`config.mk`:
```
export PLATFORM = asap7
export DESIGN_NAME = multicycle_seq_control_flat
export DESIGN_NICKNAME = d
export VERILOG_FILES = /design/src/rtl/multicycle_seq_control_if.sv /design/src/rtl/multicycle_seq_control.sv /design/src/flat_wrapper.sv
export SDC_FILE = /design/constraint.sdc
export NUM_CORES = 1
export LEC_CHECK = 0
export BUFFER_PORTS_ARGS = -buffer_cell BUFx2_ASAP7_75t_R
export CORE_MARGIN = 2
export CORE_UTILIZATION = 55
export CORNER = BC
export CTS_CLUSTER_SIZE = 10
export DETAILED_ROUTE_END_ITERATION = 10
export PLACE_DENSITY = 0.8
export SLEW_MARGIN = 25
export SYNTH_ARGS = -nofsm -noshare
export SYNTH_HDL_FRONTEND = slang
export SYNTH_SLANG_ARGS = --single-unit
```
`constraint.sdc`:
```
# times in ps, capacitances in fF
create_clock -name clk -period 285 [get_ports clk]
set_input_delay 0 -clock clk [delete_from_list [all_inputs] [get_ports clk]]
set_output_delay 0 -clock clk [all_outputs]
set_load 1 [all_outputs]
```
`src/rtl/multicycle_seq_control_if.sv`:
```
// Handshake bundle between the multicycle control sequencer and the MUSA datapath.
// The master side is the sequencer: it consumes opcode/stall/resume and drives every control strobe.
interface multicycle_seq_control_if #(
    parameter int OPCODE_W = 6,
    parameter int STAGE_W  = 3,
    parameter int CNT_W    = 16,
    parameter int ALUOP_W  = 3
);
    logic [OPCODE_W-1:0] opcode;
    logic                stall;
    logic                resume;
    logic [STAGE_W-1:0]  stage;
    logic                ir_write;
    logic                pc_write;
    logic [2:0]          pcSrc;
    logic [ALUOP_W-1:0]  aluOp;
    logic [1:0]          data_a_select;
    logic [1:0]          data_b_select;
    logic                regDst;
    logic                memToReg;
    logic                memRead;
    logic                memWrite;
    logic                regWrite;
    logic                push;
    logic                pop;
    logic                aux_push_pop;
    logic                halted;
    logic                illegal;
    logic [CNT_W-1:0]    instr_retired;

    modport master (
        input  opcode, stall, resume,
        output stage, ir_write, pc_write, pcSrc, aluOp, data_a_select, data_b_select,
               regDst, memToReg, memRead, memWrite, regWrite, push, pop, aux_push_pop,
               halted, illegal, instr_retired
    );

    modport slave (
        output opcode, stall, resume,
        input  stage, ir_write, pc_write, pcSrc, aluOp, data_a_select, data_b_select,
               regDst, memToReg, memRead, memWrite, regWrite, push, pop, aux_push_pop,
               halted, illegal, instr_retired
    );
endinterface

```
`src/rtl/multicycle_seq_control.sv`:
```
// Variable-length multicycle control sequencer for the MUSA ID block: per-class stage
// sequences, stall/halt handling, illegal-opcode flag and a retired-instruction counter.
module multicycle_seq_control #(
    parameter int OPCODE_W = 6,
    parameter int STAGE_W  = 3,
    parameter int CNT_W    = 16,
    parameter int ALUOP_W  = 3
) (
    input logic                      clk,
    input logic                      reset,
    multicycle_seq_control_if.master bus
);

    typedef enum logic [STAGE_W-1:0] {
        S_FETCH  = STAGE_W'(0),
        S_DECODE = STAGE_W'(1),
        S_EXEC   = STAGE_W'(2),
        S_MEM    = STAGE_W'(3),
        S_WB     = STAGE_W'(4),
        S_HALTED = STAGE_W'(5)
    } stage_e;

    localparam logic [OPCODE_W-1:0] OP_RTYPE = OPCODE_W'('b000000);
    localparam logic [OPCODE_W-1:0] OP_MUL   = OPCODE_W'('b011100);
    localparam logic [OPCODE_W-1:0] OP_DIV   = OPCODE_W'('b000101);
    localparam logic [OPCODE_W-1:0] OP_ADDI  = OPCODE_W'('b001000);
    localparam logic [OPCODE_W-1:0] OP_SUBI  = OPCODE_W'('b001001);
    localparam logic [OPCODE_W-1:0] OP_ANDI  = OPCODE_W'('b001100);
    localparam logic [OPCODE_W-1:0] OP_ORI   = OPCODE_W'('b001101);
    localparam logic [OPCODE_W-1:0] OP_LW    = OPCODE_W'('b100011);
    localparam logic [OPCODE_W-1:0] OP_SW    = OPCODE_W'('b101011);
    localparam logic [OPCODE_W-1:0] OP_JR    = OPCODE_W'('b010001);
    localparam logic [OPCODE_W-1:0] OP_JPC   = OPCODE_W'('b000010);
    localparam logic [OPCODE_W-1:0] OP_BRFL  = OPCODE_W'('b000100);
    localparam logic [OPCODE_W-1:0] OP_CALL  = OPCODE_W'('b000011);
    localparam logic [OPCODE_W-1:0] OP_RET   = OPCODE_W'('b000001);
    localparam logic [OPCODE_W-1:0] OP_HALT  = OPCODE_W'('b111111);

    localparam logic [ALUOP_W-1:0] ALU_ADD   = ALUOP_W'('b000);
    localparam logic [ALUOP_W-1:0] ALU_SUB   = ALUOP_W'('b001);
    localparam logic [ALUOP_W-1:0] ALU_RTYPE = ALUOP_W'('b010);
    localparam logic [ALUOP_W-1:0] ALU_AND   = ALUOP_W'('b011);
    localparam logic [ALUOP_W-1:0] ALU_OR    = ALUOP_W'('b100);
    localparam logic [ALUOP_W-1:0] ALU_BRFL  = ALUOP_W'('b101);

    stage_e              stage_q, stage_d;
    logic [OPCODE_W-1:0] opcode_q, opcode_d;
    logic [CNT_W-1:0]    retired_q, retired_d;

    logic isAlu, isLw, isSw, isBranch, isCall, isRet, isHalt, isUndef;
    logic lastStage, advance, live, commit;
    logic [2:0]          pcSrcC;
    logic [ALUOP_W-1:0]  aluOpC;
    logic [1:0]          selAC, selBC;
    logic                regDstC, memToRegC;

    always_comb begin
        isAlu    = 1'b0;
        isLw     = 1'b0;
        isSw     = 1'b0;
        isBranch = 1'b0;
        isCall   = 1'b0;
        isRet    = 1'b0;
        isHalt   = 1'b0;
        isUndef  = 1'b0;
        case (opcode_q)
            OP_RTYPE, OP_MUL, OP_DIV,
            OP_ADDI, OP_SUBI, OP_ANDI, OP_ORI: isAlu = 1'b1;
            OP_LW:                   isLw = 1'b1;
            OP_SW:                   isSw = 1'b1;
            OP_JR, OP_JPC, OP_BRFL:  isBranch = 1'b1;
            OP_CALL: begin
                isBranch = 1'b1;
                isCall   = 1'b1;
            end
            OP_RET: begin
                isBranch = 1'b1;
                isRet    = 1'b1;
            end
            OP_HALT:                 isHalt = 1'b1;
            default:                 isUndef = 1'b1;
        endcase
    end

    // The stage that owns pc_write is also the one that retires the instruction.
    assign lastStage = (stage_q == S_DECODE && isHalt)
                    || (stage_q == S_EXEC && (isBranch || isUndef))
                    || (stage_q == S_MEM && isSw)
                    || (stage_q == S_WB);
    assign advance = !bus.stall;

    always_comb begin
        stage_d   = stage_q;
        opcode_d  = opcode_q;
        retired_d = retired_q;
        case (stage_q)
            S_FETCH: if (advance) begin
                opcode_d = bus.opcode;
                stage_d  = S_DECODE;
            end
            S_DECODE: if (advance) stage_d = isHalt ? S_HALTED : S_EXEC;
            S_EXEC: if (advance) begin
                if (isAlu)             stage_d = S_WB;
                else if (isLw || isSw) stage_d = S_MEM;
                else                   stage_d = S_FETCH;
            end
            S_MEM:    if (advance) stage_d = isLw ? S_WB : S_FETCH;
            S_WB:     if (advance) stage_d = S_FETCH;
            S_HALTED: if (bus.resume) stage_d = S_FETCH;
            default:  stage_d = S_FETCH;
        endcase
        if (advance && lastStage) retired_d = retired_q + CNT_W'(1);
    end

    always_ff @(posedge clk) begin
        if (reset) begin
            stage_q   <= S_FETCH;
            opcode_q  <= '0;
            retired_q <= '0;
        end else begin
            stage_q   <= stage_d;
            opcode_q  <= opcode_d;
            retired_q <= retired_d;
        end
    end

    always_comb begin
        pcSrcC    = 3'b010;
        aluOpC    = ALU_ADD;
        selAC     = 2'b00;
        selBC     = 2'b00;
        regDstC   = 1'b0;
        memToRegC = 1'b0;
        if (stage_q != S_FETCH) begin
            case (opcode_q)
                OP_RTYPE, OP_MUL, OP_DIV: begin
                    aluOpC  = ALU_RTYPE;
                    selAC   = 2'b10;
                    selBC   = 2'b01;
                    regDstC = 1'b1;
                end
                OP_ADDI: begin aluOpC = ALU_ADD; selAC = 2'b10; end
                OP_SUBI: begin aluOpC = ALU_SUB; selAC = 2'b10; end
                OP_ANDI: begin aluOpC = ALU_AND; selAC = 2'b10; end
                OP_ORI:  begin aluOpC = ALU_OR;  selAC = 2'b10; end
                OP_LW:   begin selAC = 2'b10; memToRegC = 1'b1; end
                OP_SW:   selAC = 2'b10;
                OP_BRFL: begin
                    aluOpC = ALU_BRFL;
                    selAC  = 2'b10;
                    pcSrcC = 3'b001;
                end
                OP_JR, OP_CALL: pcSrcC = 3'b001;
                OP_JPC:  begin selBC = 2'b10; pcSrcC = 3'b011; end
                OP_RET:  pcSrcC = 3'b000;
                OP_HALT: pcSrcC = 3'b100;
                default: aluOpC = ALU_RTYPE;
            endcase
        end
    end

    // Commit strobes die under stall or reset; memRead only under reset so the load stays valid.
    assign live   = !reset;
    assign commit = live && !bus.stall;

    assign bus.stage         = stage_q;
    assign bus.ir_write      = commit && stage_q == S_FETCH;
    assign bus.pc_write      = commit && lastStage;
    assign bus.memRead       = live && stage_q == S_MEM && isLw;
    assign bus.memWrite      = commit && stage_q == S_MEM && isSw;
    assign bus.regWrite      = commit && stage_q == S_WB;
    assign bus.push          = commit && stage_q == S_EXEC && isCall;
    assign bus.pop           = commit && stage_q == S_EXEC && isRet;
    assign bus.aux_push_pop  = bus.push || bus.pop;
    assign bus.halted        = stage_q == S_HALTED;
    assign bus.illegal       = live && isUndef && (stage_q == S_DECODE || stage_q == S_EXEC);
    assign bus.instr_retired = retired_q;
    assign bus.pcSrc         = pcSrcC;
    assign bus.aluOp         = aluOpC;
    assign bus.data_a_select = selAC;
    assign bus.data_b_select = selBC;
    assign bus.regDst        = regDstC;
    assign bus.memToReg      = memToRegC;

endmodule

```
`src/flat_wrapper.sv`:
```
// flat-port wrapper written by rule: the top's interface ports become plain ports
module multicycle_seq_control_flat 
#(
    parameter int OPCODE_W = 6,
    parameter int STAGE_W  = 3,
    parameter int CNT_W    = 16,
    parameter int ALUOP_W  = 3
)
  (clk, reset, bus_opcode, bus_stall, bus_resume, bus_stage, bus_ir_write, bus_pc_write, bus_pcSrc, bus_aluOp, bus_data_a_select, bus_data_b_select, bus_regDst, bus_memToReg, bus_memRead, bus_memWrite, bus_regWrite, bus_push, bus_pop, bus_aux_push_pop, bus_halted, bus_illegal, bus_instr_retired);
  multicycle_seq_control_if #(.OPCODE_W(OPCODE_W), .STAGE_W(STAGE_W), .CNT_W(CNT_W), .ALUOP_W(ALUOP_W)) bus_i ();
  input logic clk;
  input logic reset;
  input wire logic [$bits(bus_i.opcode)-1:0] bus_opcode;
  input wire logic [$bits(bus_i.stall)-1:0] bus_stall;
  input wire logic [$bits(bus_i.resume)-1:0] bus_resume;
  output wire logic [$bits(bus_i.stage)-1:0] bus_stage;
  output wire logic [$bits(bus_i.ir_write)-1:0] bus_ir_write;
  output wire logic [$bits(bus_i.pc_write)-1:0] bus_pc_write;
  output wire logic [$bits(bus_i.pcSrc)-1:0] bus_pcSrc;
  output wire logic [$bits(bus_i.aluOp)-1:0] bus_aluOp;
  output wire logic [$bits(bus_i.data_a_select)-1:0] bus_data_a_select;
  output wire logic [$bits(bus_i.data_b_select)-1:0] bus_data_b_select;
  output wire logic [$bits(bus_i.regDst)-1:0] bus_regDst;
  output wire logic [$bits(bus_i.memToReg)-1:0] bus_memToReg;
  output wire logic [$bits(bus_i.memRead)-1:0] bus_memRead;
  output wire logic [$bits(bus_i.memWrite)-1:0] bus_memWrite;
  output wire logic [$bits(bus_i.regWrite)-1:0] bus_regWrite;
  output wire logic [$bits(bus_i.push)-1:0] bus_push;
  output wire logic [$bits(bus_i.pop)-1:0] bus_pop;
  output wire logic [$bits(bus_i.aux_push_pop)-1:0] bus_aux_push_pop;
  output wire logic [$bits(bus_i.halted)-1:0] bus_halted;
  output wire logic [$bits(bus_i.illegal)-1:0] bus_illegal;
  output wire logic [$bits(bus_i.instr_retired)-1:0] bus_instr_retired;
  assign bus_i.opcode = bus_opcode;
  assign bus_i.stall = bus_stall;
  assign bus_i.resume = bus_resume;
  assign bus_stage = bus_i.stage;
  assign bus_ir_write = bus_i.ir_write;
  assign bus_pc_write = bus_i.pc_write;
  assign bus_pcSrc = bus_i.pcSrc;
  assign bus_aluOp = bus_i.aluOp;
  assign bus_data_a_select = bus_i.data_a_select;
  assign bus_data_b_select = bus_i.data_b_select;
  assign bus_regDst = bus_i.regDst;
  assign bus_memToReg = bus_i.memToReg;
  assign bus_memRead = bus_i.memRead;
  assign bus_memWrite = bus_i.memWrite;
  assign bus_regWrite = bus_i.regWrite;
  assign bus_push = bus_i.push;
  assign bus_pop = bus_i.pop;
  assign bus_aux_push_pop = bus_i.aux_push_pop;
  assign bus_halted = bus_i.halted;
  assign bus_illegal = bus_i.illegal;
  assign bus_instr_retired = bus_i.instr_retired;
  multicycle_seq_control #(.OPCODE_W(OPCODE_W), .STAGE_W(STAGE_W), .CNT_W(CNT_W), .ALUOP_W(ALUOP_W)) u_core (.clk(clk), .reset(reset), .bus(bus_i));
endmodule
```
; After elaboration in Yosys (flattened, before gate mapping)
; Cells that the tools add are included.
; Widths: inputs -> output; s select.
[op_classes]
eq_ne = 25
n_addsub = 1
n_reduce_logical = 38
n_mux = 30
bitwise = 1
[op_table]
columns = operator, count
row1 = $mux 3, 11
row2 = $eq 6x4->1 const B, 4
row3 = $eq 6x6->1 const B, 3
row4 = $pmux 3 s6, 1
row5 = $logic_and 1x1->1, 17
row6 = $add 16x1->16 const B, 1
row7 = $pmux 3 s5, 1
row8 = $reduce_or 15->1, 1
row9 = $eq 6x2->1 const B, 2
row10 = $eq 6x3->1 const B, 2
row11 = $eq 6x5->1 const B, 2
row12 = $ne 2x2->1 const B, 6
row13 = $pmux 3 s4, 1
row14 = $mux 1, 11
row15 = $reduce_or 10->1, 1
row16 = $mux 2, 4
row17 = $reduce_or 8->1, 1
row18 = $logic_or 1x1->1, 7
row19 = $reduce_or 7->1, 1
row20 = $eq 3x2->1 const B, 2
row21 = $eq 3x3->1 const B, 2
row22 = $eq 6x1->1 const B, 1
row23 = $logic_not 6->1, 1
row24 = $reduce_and 6->1, 1
row25 = other kinds (9), 11
[totals]
register_bits = 25
wordCells = 98

; Depth between registers and ports, before layout
; Gate-level depths: netlist of the first run.
[logic_depth]
depth_word = 9
mapped_depth = 8

; Least setup slack after synthesis of the first run
; OpenSTA, ideal clock, no wires.
[synth_path]
kind = flip-flop to flip-flop
start = register u_core.retired_q[1], in the netlist u_core.bus.instr_retired[1]
end = register u_core.retired_q[12], in the netlist u_core.bus.instr_retired[12]
n_path_buf = 0
arrival_ps = 216.0
stages_incl_launch_ff = 7
required_ps = 270.6
setup_slack_ps = 54.6
cell_sequence = DFFHQNx1 OR4x1 OR4x1 OR3x2 OR5x1 OR3x1 AOI21x1
[synth_between]
elab_chain_len = 1
[synth_rtl]
columns = element, line
row1 = "start, declared", multicycle_seq_control.sv:48  ; logic [CNT_W-1:0] retired_q, retired_d;
row2 = "start signal, assigned", multicycle_seq_control.sv:123  ; retired_q <= retired_d;
row3 = $add 16x1->16, multicycle_seq_control.sv:112  ; if (advance && lastStage) retired_d = retired_q + CNT_W'(1);
; Every way passes these cells.
; A chain may end at the register's enable or synchronous reset.

; Worst setup path after layout of the first run
[layout_path]
start = register u_core.opcode_q[1]
end = register u_core.retired_q[13], in the netlist u_core.bus.instr_retired[13]
[layout_between]
elab_chain_len = 9
[layout_rtl]
columns = element, line
row1 = "start, declared", multicycle_seq_control.sv:47  ; logic [OPCODE_W-1:0] opcode_q, opcode_d;
row2 = "start signal, assigned", multicycle_seq_control.sv:122  ; opcode_q <= opcode_d;
row3 = $eq 6x5->1 (tied with other cells), multicycle_seq_control.sv:66  ; case (opcode_q)
row4 = $reduce_or 15->1 (no line) / $reduce_or 5->1 (equally long branches), -
row5 = $mux 1, multicycle_seq_control.sv:66
row6 = $logic_or 1x1->1, multicycle_seq_control.sv:87  ; || (stage_q == S_EXEC && (isBranch || isUndef))
row7 = $logic_and 1x1->1, multicycle_seq_control.sv:87
row8 = $logic_or 1x1->1, multicycle_seq_control.sv:87
row9 = $logic_or 1x1->1 (*), multicycle_seq_control.sv:88  ; || (stage_q == S_MEM && isSw)
row10 = $logic_or 1x1->1 (*), multicycle_seq_control.sv:89  ; || (stage_q == S_WB);
row11 = $logic_and 1x1->1 (*), multicycle_seq_control.sv:112
; Mark *: on every way between the ends. The rest lies on a longest branch, timed or not.

==> load_flow_metrics.sql, run 1 <==
INSERT INTO impl_metrics (metric_group, metric, value, unit) VALUES
('final_layout', 'number_of_nets_in_the_finished_design', '310', ''),
('synthesis', 'synth_seq_cells', '25', ''),
('status', 'run_status', 'complete, no violations', ''),
('worst_setup_path', 'critPathLaunchType', 'flop', ''),
('global_routing', 'first_global_vias', '2187', ''),
('route', 'detail_route.wirelength', '631', 'µm'),
('worst_setup_path', 'critical_path.slowest_cell', 'DFFHQNx1_ASAP7_75t_R', ''),
('route', '1st_pass_router_iterations', '6', ''),
('worst_setup_path', 'number_of_cells_on_the_critical_path', '7', ''),
('clocking', 'cts_made_buffers', '3', ''),
('clocking', 'cts_buffer_depth', '2', ''),
('clocking', 'clock_tree.htree_level_count', '1', ''),
('sta', 'timing.setup.tns', '0', 'ps'),
('final_layout', 'num_antenna_cells', '0', ''),
('worst_setup_path', 'worst_path_most_repeated_cell', 'AOI211x1_ASAP7_75t_R', ''),
('sta', 'setup_viol', '0', ''),
('worst_setup_path', 'cp-end-kind', 'flop', ''),
('worst_setup_path', 'reg2regPathDepth', '7', ''),
('global_routing', 'grt_start_max_net_pins', '26', ''),
('worst_setup_path', 'worstPathCellList', 'OR3x1 -> OR4x1 -> AOI211x1 -> AOI211x1 -> BUFx3 -> OR5x1 -> AOI211x1', ''),
('floorplanning', 'io_pins', '51', ''),
('route', 'detail_route.vias_per_cell', '6.94', ''),
('final_layout', 'post_route_cells_drive_above_1_share', '41.8', '%'),
('clocking', 'clock_tree_from_tritoncts', 'done', ''),
('sta', 'whs', '1.36', 'ps'),
('final_layout', 'area.sequential', '7.29', 'µm²'),
('power', 'share_clk_of_total_power', '15.0', '%'),
('route', 'routed-via-count', '2421', ''),
('worst_setup_path', 'r2r-start', 'u_core.opcode_q[1]$_SDFFE_PP0P_', ''),
('job', 'max-cap-violations', '0', ''),
('worst_setup_path', 'critPathKind', 'flop to flop', ''),
('floorplanning', 'floorplan.die_area', '124', 'µm²'),
('power', 'power.share.combinational', '45.8', '%'),
('min_path', 'hold_path_class', 'primary input to flop', ''),
('placed_design', 'preCtsSetupSlack', '40.6', 'ps'),
('synthesis', 'syn-mean-instance-area', '0.113', 'µm²'),
('final_layout', 'finish.instance_area', '33.0', 'µm²'),
('sta', 'slew_headroom', '69.8', '%'),
('worst_setup_path', 'required', '311', 'ps'),
('power', 'seqPwrFrac', '39.3', '%'),
('route', 'drt_first_iter_violations', '55', ''),
('sta', 'maxClockFrequency', '4.00', 'GHz'),
('worst_setup_path', 'critPathBufInv', '1', ''),
('min_path', 'worst_hold_startpoint', 'bus_stall', ''),
('floorplanning', 'chipWidth', '11.1', 'µm'),
('floorplanning', 'placementRows', '25', ''),
('placed_design', 'port_buffers', '49', ''),
('synthesis', 'synthesis.nets', '256', ''),
('synthesis', 'synth_warnings', '1', ''),
('route', 'post_drt_wl_per_cell', '1.81', 'µm'),
('sta', 'timing.final.crit_period', '250', 'ps'),
('power', 'netSwitchingPower', '0.148', 'mW'),
('global_routing', 'globalRoute.totalOverflow', '0', ''),
('worst_setup_path', 'cp_max_fo', '25', ''),
('global_routing', 'gr-usage-all-layers', '6.14', '%'),
('clocking', 'ctsRootBufferMaster', 'BUFx2_ASAP7_75t_R', ''),
('final_layout', 'area_growth', '18.4', '%'),
('clocking', 'clk_transition_reported_paths', '31', 'ps'),
('placed_design', 'gp_congestion', '0.553', ''),
('final_layout', 'n_fill_cell', '279', ''),
('route', 'total_drc_errors_in_the_routed_layout', '0', ''),
('worst_setup_path', 'worstSetupStartpoint', 'u_core.opcode_q[1]$_SDFFE_PP0P_', ''),
('route', 'ant_nets', '0', ''),
('placed_design', 'place_area', '31.7', 'µm²'),
('sta', 'postLayoutSetupSlackWorst', '34.8', 'ps'),
('power', 'total_leakage_power', '20.4', 'nW'),
('sta', 'hold_fails_final_rpt', '0', ''),
('worst_setup_path', 'critical-path-max-stage-delay', '61', 'ps'),
('synthesis', 'ys_seq_area_share', '26.2', '%'),
('worst_setup_path', 'r2r_end', 'u_core.bus.instr_retired[13]$_SDFFE_PP0P_', ''),
('clocking', 'clock-sinks', '25', '');
## per-stage QoR
step / power (mW) / cells
after floorplan: 0.317 / 246
after global placement: 0.338 / 331
after detailed placement: 0.339 / 331
after CTS: 0.399 / 349
after global routing: 0.411 / 349
final: 0.398 / 349
## Yosys cell counts, drive strengths merged
library cell | count | area [µm²]
BUF | 20 | 1.75
AOI211 | 4 | 0.700
OAI21 | 6 | 0.700
AO22 | 2 | 0.262
AOI21 | 7 | 0.816
TIELO | 1 | 0.0437
NAND2 | 12 | 1.05
OR3 | 17 | 1.50
AND3 | 15 | 1.31
AND4 | 6 | 0.612
NOR3 | 3 | 0.481
AO31 | 1 | 0.233
AO32 | 3 | 0.350
AO221 | 1 | 0.146
AO21 | 18 | 1.57
NOR2 | 8 | 0.700
OA211 | 15 | 1.75
XNOR2 | 2 | 0.321
OR4 | 10 | 1.02
AND5 | 2 | 0.233
AND2 | 8 | 0.700
OA21 | 18 | 1.84
OR2 | 5 | 0.437
DFFHQN | 25 | 7.29
INV | 33 | 1.47
AO211 | 1 | 0.233
OR5 | 3 | 0.350
## worst register-to-register path, stage delays in order (launching register included)
cell and delay, ps:
DFFHQNx1_ASAP7_75t_R 61, OR3x1_ASAP7_75t_R 37, OR4x1_ASAP7_75t_R 30, AOI211x1_ASAP7_75t_R 16
AOI211x1_ASAP7_75t_R 11, BUFx3_ASAP7_75t_R 32, OR5x1_ASAP7_75t_R 41, AOI211x1_ASAP7_75t_R 11
## state kept, by name (all words and copies together), names as in the netlist
name / flops
u_core.opcode_q: 6
u_core.bus.stage: 3
u_core.bus.instr_retired: 16
## worst min path at each step
stage                                                      endpoint  slack, ps  cells after the start
final                      u_core.bus.instr_retired[9]$_SDFFE_PP0P_          1                      3
after global routing       u_core.bus.instr_retired[9]$_SDFFE_PP0P_          2                      3
after CTS                  u_core.bus.instr_retired[9]$_SDFFE_PP0P_        0.4                      3
after detailed placement  u_core.bus.instr_retired[11]$_SDFFE_PP0P_         18                      2
after global placement     u_core.bus.instr_retired[5]$_SDFFE_PP0P_         18                      2
after floorplan                     u_core.opcode_q[0]$_SDFFE_PP0P_         11                      1
## routing by layer
metal | vias up | global-route usage [%] | part of all wire, % | wire length (µm)
M7 | - | 0 | 0 | 0
M6 | 0 | 0 | 0 | 0
M5 | 0 | 1.13 | 2.7 | 17
M4 | 33 | 2.46 | 11 | 70
M3 | 170 | 12.0 | 48 | 305
M2 | 1241 | 14.0 | 38 | 239
M1 | 977 | - | - | -
## final cells by class
class,count,area share (%)
Multi-Input combinational cell,167,52.5
Sequential cell,25,22.1
Timing Repair Buffer,69,15.5
Inverter,33,4.46
Tap cell,50,4.42
Clock buffer,4,0.884
Tie cell,1,0.133
## cell families after synthesis
family | share of synthesized area, %
other | 0.157
and+or+nand+nor | 30.1
buffers and inverters | 11.6
AOI/OAI and AO/OA | 30.9
xor gates and xnor gates | 1.15
DFF | 26.2
## cells in the final DEF (no fill, tap or decap), types with 4 or more instances in the layout
cell | synthesis | layout
AND2x2_ASAP7_75t_R | 8 | 8
AND3x1_ASAP7_75t_R | 15 | 15
AND4x1_ASAP7_75t_R | 6 | 6
AO21x1_ASAP7_75t_R | 18 | 18
AOI211x1_ASAP7_75t_R | 4 | 4
AOI21x1_ASAP7_75t_R | 7 | 7
BUFx2_ASAP7_75t_R | 14 | 67
BUFx3_ASAP7_75t_R | 1 | 6
DFFHQNx1_ASAP7_75t_R | 25 | 25
INVx1_ASAP7_75t_R | 32 | 32
NAND2x1_ASAP7_75t_R | 12 | 12
NOR2x1_ASAP7_75t_R | 8 | 8
OA211x2_ASAP7_75t_R | 15 | 15
OA21x2_ASAP7_75t_R | 18 | 18
OAI21x1_ASAP7_75t_R | 6 | 6
OR2x2_ASAP7_75t_R | 5 | 5
OR3x1_ASAP7_75t_R | 16 | 16
OR4x1_ASAP7_75t_R | 10 | 10
## power by group through the flow
stage | registers [mW] | logic, mW | clock network (mW)
global placement | 0.161 | 0.177 | 0
detailed placement | 0.162 | 0.177 | 0
finish | 0.156 | 0.182 | 0.0595
global route | 0.157 | 0.190 | 0.0642
floorplan | 0.154 | 0.163 | 0
CTS | 0.156 | 0.182 | 0.0603
## timing repair
item / 4_1_cts / 5_1_grt
hold endpoints to repair: 12 / 0
hold buffers: 14 / 0
gates resized for setup: 0 / 0
Note: power is estimated with default switching activity, not from simulation.
==> run 2, diff against run 1 <==
Clock period 285 ps to 300 ps, I/O delays scaled along.
==> load_flow_metrics.sql, run 2 (synthesis gave the netlist of run 1 again) <==
INSERT INTO impl_metrics (metric_group, metric, value, unit) VALUES
('route', '1st_pass_router_iterations', '4', ''),
('route', 'routed-via-count', '2508', ''),
('min_path', 'hold_path_class', 'primary input to flop', ''),
('worst_setup_path', 'critical-path-max-stage-delay', '70', 'ps'),
('clocking', 'cts_buffer_depth', '2', ''),
('route', 'drt_first_iter_violations', '49', ''),
('placed_design', 'gp_congestion', '0.556', ''),
('worst_setup_path', 'timing.critical_path.arrival', '284', 'ps'),
('final_layout', 'mostFrequentLayoutCell', 'BUFx2_ASAP7_75t_R', ''),
('clocking', 'worstSkewPairLatency', '39', 'ps'),
('global_routing', 'gr-usage-all-layers', '6.21', '%'),
('sta', 'hold_fails_final_rpt', '0', ''),
('global_routing', 'globalRoute.totalOverflow', '0', ''),
('final_layout', 'final_cell_mix', 'BUFx2_ASAP7_75t_R, INVx1_ASAP7_75t_R, DFFHQNx1_ASAP7_75t_R', ''),
('sta', 'timing.setup.tns', '0', 'ps'),
('sta', 'drv_slew', '0', ''),
('clocking', 'clock_tree.htree_level_count', '1', ''),
('min_path', 'worst_hold_path.num_cells', '4', ''),
('final_layout', 'area.sequential', '7.29', 'µm²'),
('power', 'power', '0.423', 'mW'),
('clocking', 'cts_made_buffers', '3', ''),
('floorplanning', 'placeable_core_region', '47.4', 'µm²'),
('floorplanning', 'chipWidth', '11.1', 'µm'),
('global_routing', 'global_route_wire_length_before_repair', '1040', 'µm'),
('sta', 'timing.final.crit_period', '254', 'ps'),
('clocking', 'clock_tree_from_tritoncts', 'done', ''),
('sta', 'slew_headroom', '68.8', '%'),
('sta', 'rsz0062_at_grt', 'no', ''),
('min_path', 'worst_hold_startpoint', 'bus_opcode[2]', ''),
('sta', 'whs', '2.11', 'ps'),
('route', 'detail_route.vias_per_cell', '7.19', ''),
('power', 'worst_ir_drop_vdd', '0.00408', 'V'),
('final_layout', 'post_route_cells_drive_above_1_share', '41.8', '%'),
('job', 'max-cap-violations', '0', ''),
('final_layout', 'num_antenna_cells', '0', ''),
('worst_setup_path', 'worstPathCellList', 'INVx1 -> OR3x1 -> OA211x2 -> AOI211x1 -> BUFx3 -> OR4x1 -> AND3x1', ''),
('sta', 'worst_pin_slew', '99.8', 'ps'),
('final_layout', 'area_growth', '19.6', '%'),
('clocking', 'ctsRootBufferMaster', 'BUFx2_ASAP7_75t_R', ''),
('route', 'ant_nets', '0', ''),
('global_routing', 'grt_start_max_net_pins', '26', ''),
('floorplanning', 'floorplan.die_area', '124', 'µm²'),
('sta', 'maxClockFrequency', '3.93', 'GHz'),
('placed_design', 'post-dp-hpwl', '476', 'µm'),
('worst_setup_path', 'reg2regPathDepth', '7', ''),
('clocking', 'clk_transition_reported_paths', '35', 'ps'),
('placed_design', 'place_area', '31.5', 'µm²'),
('final_layout', 'flip_flop_count_of_the_largest_register_all_copies_and_words_added', '16', ''),
('final_layout', 'number_of_nets_in_the_finished_design', '310', ''),
('global_routing', 'first_global_vias', '2197', ''),
('floorplanning', 'die_height', '11.1', 'µm'),
('final_layout', 'n_fill_cell', '280', ''),
('clocking', 'clock-sinks', '25', ''),
('min_path', 'min_to', 'u_core.opcode_q[2]$_SDFFE_PP0P_', ''),
('worst_setup_path', 'critPathKind', 'flop to flop', ''),
('sta', 'finalClockSkew', '3.57', 'ps'),
('floorplanning', 'placementRows', '25', ''),
('worst_setup_path', 'critPathBufInv', '2', ''),
('worst_setup_path', 'critPathLaunchType', 'flop', ''),
('worst_setup_path', 'cp-end-kind', 'flop', ''),
('worst_setup_path', 'required', '330', 'ps'),
('worst_setup_path', 'r2r_end', 'u_core.bus.instr_retired[7]$_SDFFE_PP0P_', ''),
('status', 'run_status', 'complete, no violations', ''),
('worst_setup_path', 'timing.critical_path.max_delay_family', 'flip-flops', ''),
('route', 'detail_route.wirelength', '645', 'µm'),
('route', 'post_drt_wl_per_cell', '1.85', 'µm'),
('sta', 'setup_viol', '0', ''),
('worst_setup_path', 'cp_max_fo', '25', ''),
('worst_setup_path', 'r2r-start', 'u_core.opcode_q[4]$_SDFFE_PP0P_', ''),
('worst_setup_path', 'critical_path.slowest_cell', 'DFFHQNx1_ASAP7_75t_R', ''),
('route', 'total_drc_errors_in_the_routed_layout', '0', ''),
('placed_design', 'port_buffers', '49', ''),
('floorplanning', 'floorplan.initialDensity', '58.8', '%'),
('power', 'pwr_density_cell', '12700', 'mW/mm²'),
('final_layout', 'multi_input_area', '17.3', 'µm²'),
('final_layout', 'finish.instance_area', '33.3', 'µm²'),
('sta', 'min_period_over_period', '84.8', '%'),
('floorplanning', 'io_pins', '51', ''),
('worst_setup_path', 'reg2reg_setup_slack', '46', 'ps'),
('power', 'total_leakage_power', '20.7', 'nW');
[run 2: how the worst max path moves through the flow]
| stage | start | endpoint | slack, ps | depth (start not counted) |
|---|---|---|---|---|
| 3_3_place_gp | u_core.opcode_q[4]$_SDFFE_PP0P_ | u_core.bus.instr_retired[13]$_SDFFE_PP0P_ | 56 | 7 |
| 5_1_grt | u_core.opcode_q[4]$_SDFFE_PP0P_ | u_core.bus.instr_retired[13]$_SDFFE_PP0P_ | 35 | 7 |
| 2_1_floorplan | u_core.bus.instr_retired[1]$_SDFFE_PP0P_ | u_core.bus.instr_retired[12]$_SDFFE_PP0P_ | 70 | 6 |
| 6_report | u_core.opcode_q[4]$_SDFFE_PP0P_ | u_core.bus.instr_retired[7]$_SDFFE_PP0P_ | 46 | 7 |
| 3_5_place_dp | u_core.opcode_q[4]$_SDFFE_PP0P_ | u_core.bus.instr_retired[6]$_SDFFE_PP0P_ | 52 | 7 |
| 4_1_cts | u_core.opcode_q[5]$_SDFFE_PP0P_ | u_core.bus.instr_retired[13]$_SDFFE_PP0P_ | 48 | 7 |
[run 2: power by group]
part | total, mW | internal (mW) | switching [mW]
clock | 0.102 | 0.0583 | 0.0438
sequential | 0.151 | 0.136 | 0.0150
combinational | 0.169 | 0.0820 | 0.0871
total | 0.423 | 0.277 | 0.146
[run 2: worst reg2reg max path: stages, from the launching register on]
cell                  delay, ps
DFFHQNx1_ASAP7_75t_R         70
INVx1_ASAP7_75t_R            29
OR3x1_ASAP7_75t_R            26
OA211x2_ASAP7_75t_R          28
AOI211x1_ASAP7_75t_R         11
BUFx3_ASAP7_75t_R            34
OR4x1_ASAP7_75t_R            29
AND3x1_ASAP7_75t_R           18
[run 2: layer usage]
| metal | vias up | part of all wire (%) | wire, µm | global-route usage, % |
|---|---|---|---|---|
| M1 | 977 | - | - | - |
| M2 | 1328 | 38 | 243 | 14.4 |
| M3 | 173 | 48 | 309 | 12.0 |
| M4 | 30 | 11 | 73 | 2.30 |
| M5 | 0 | 2.6 | 17 | 1.33 |
| M6 | 0 | 0 | 0 | 0 |
| M7 | - | 0 | 0 | 0 |
[run 2: per-stage QoR]
| step | utilization [%] | std cells | worst slack, ps |
|---|---|---|---|
| 2_1_floorplan | - | 246 | 69.6 |
| 3_3_place_gp | 66.5 | 329 | 55.9 |
| 5_1_grt | 70.3 | 349 | 35.1 |
| 6_report | 70.3 | 349 | 45.6 |
| 3_5_place_dp | 66.5 | 329 | 52.2 |
| 4_1_cts | 70.2 | 348 | 48.1 |
[run 2: area by class of cell]
type / count / share of cell area, %
multi-input combinational: 167 / 52.0
sequential: 25 / 21.9
tie: 1 / 0.131
inverter: 33 / 4.42
timing repair buffer: 69 / 15.3
clock buffer: 4 / 1.97
tap: 50 / 4.37
[run 2: repair_timing]
| action | in CTS | in global routing |
|---|---|---|
| hold buffers | 15 | 1 |
| setup buffers | 0 | 0 |
| resized for setup | 0 | 0 |
| hold endpoints to repair | 12 | 2 |
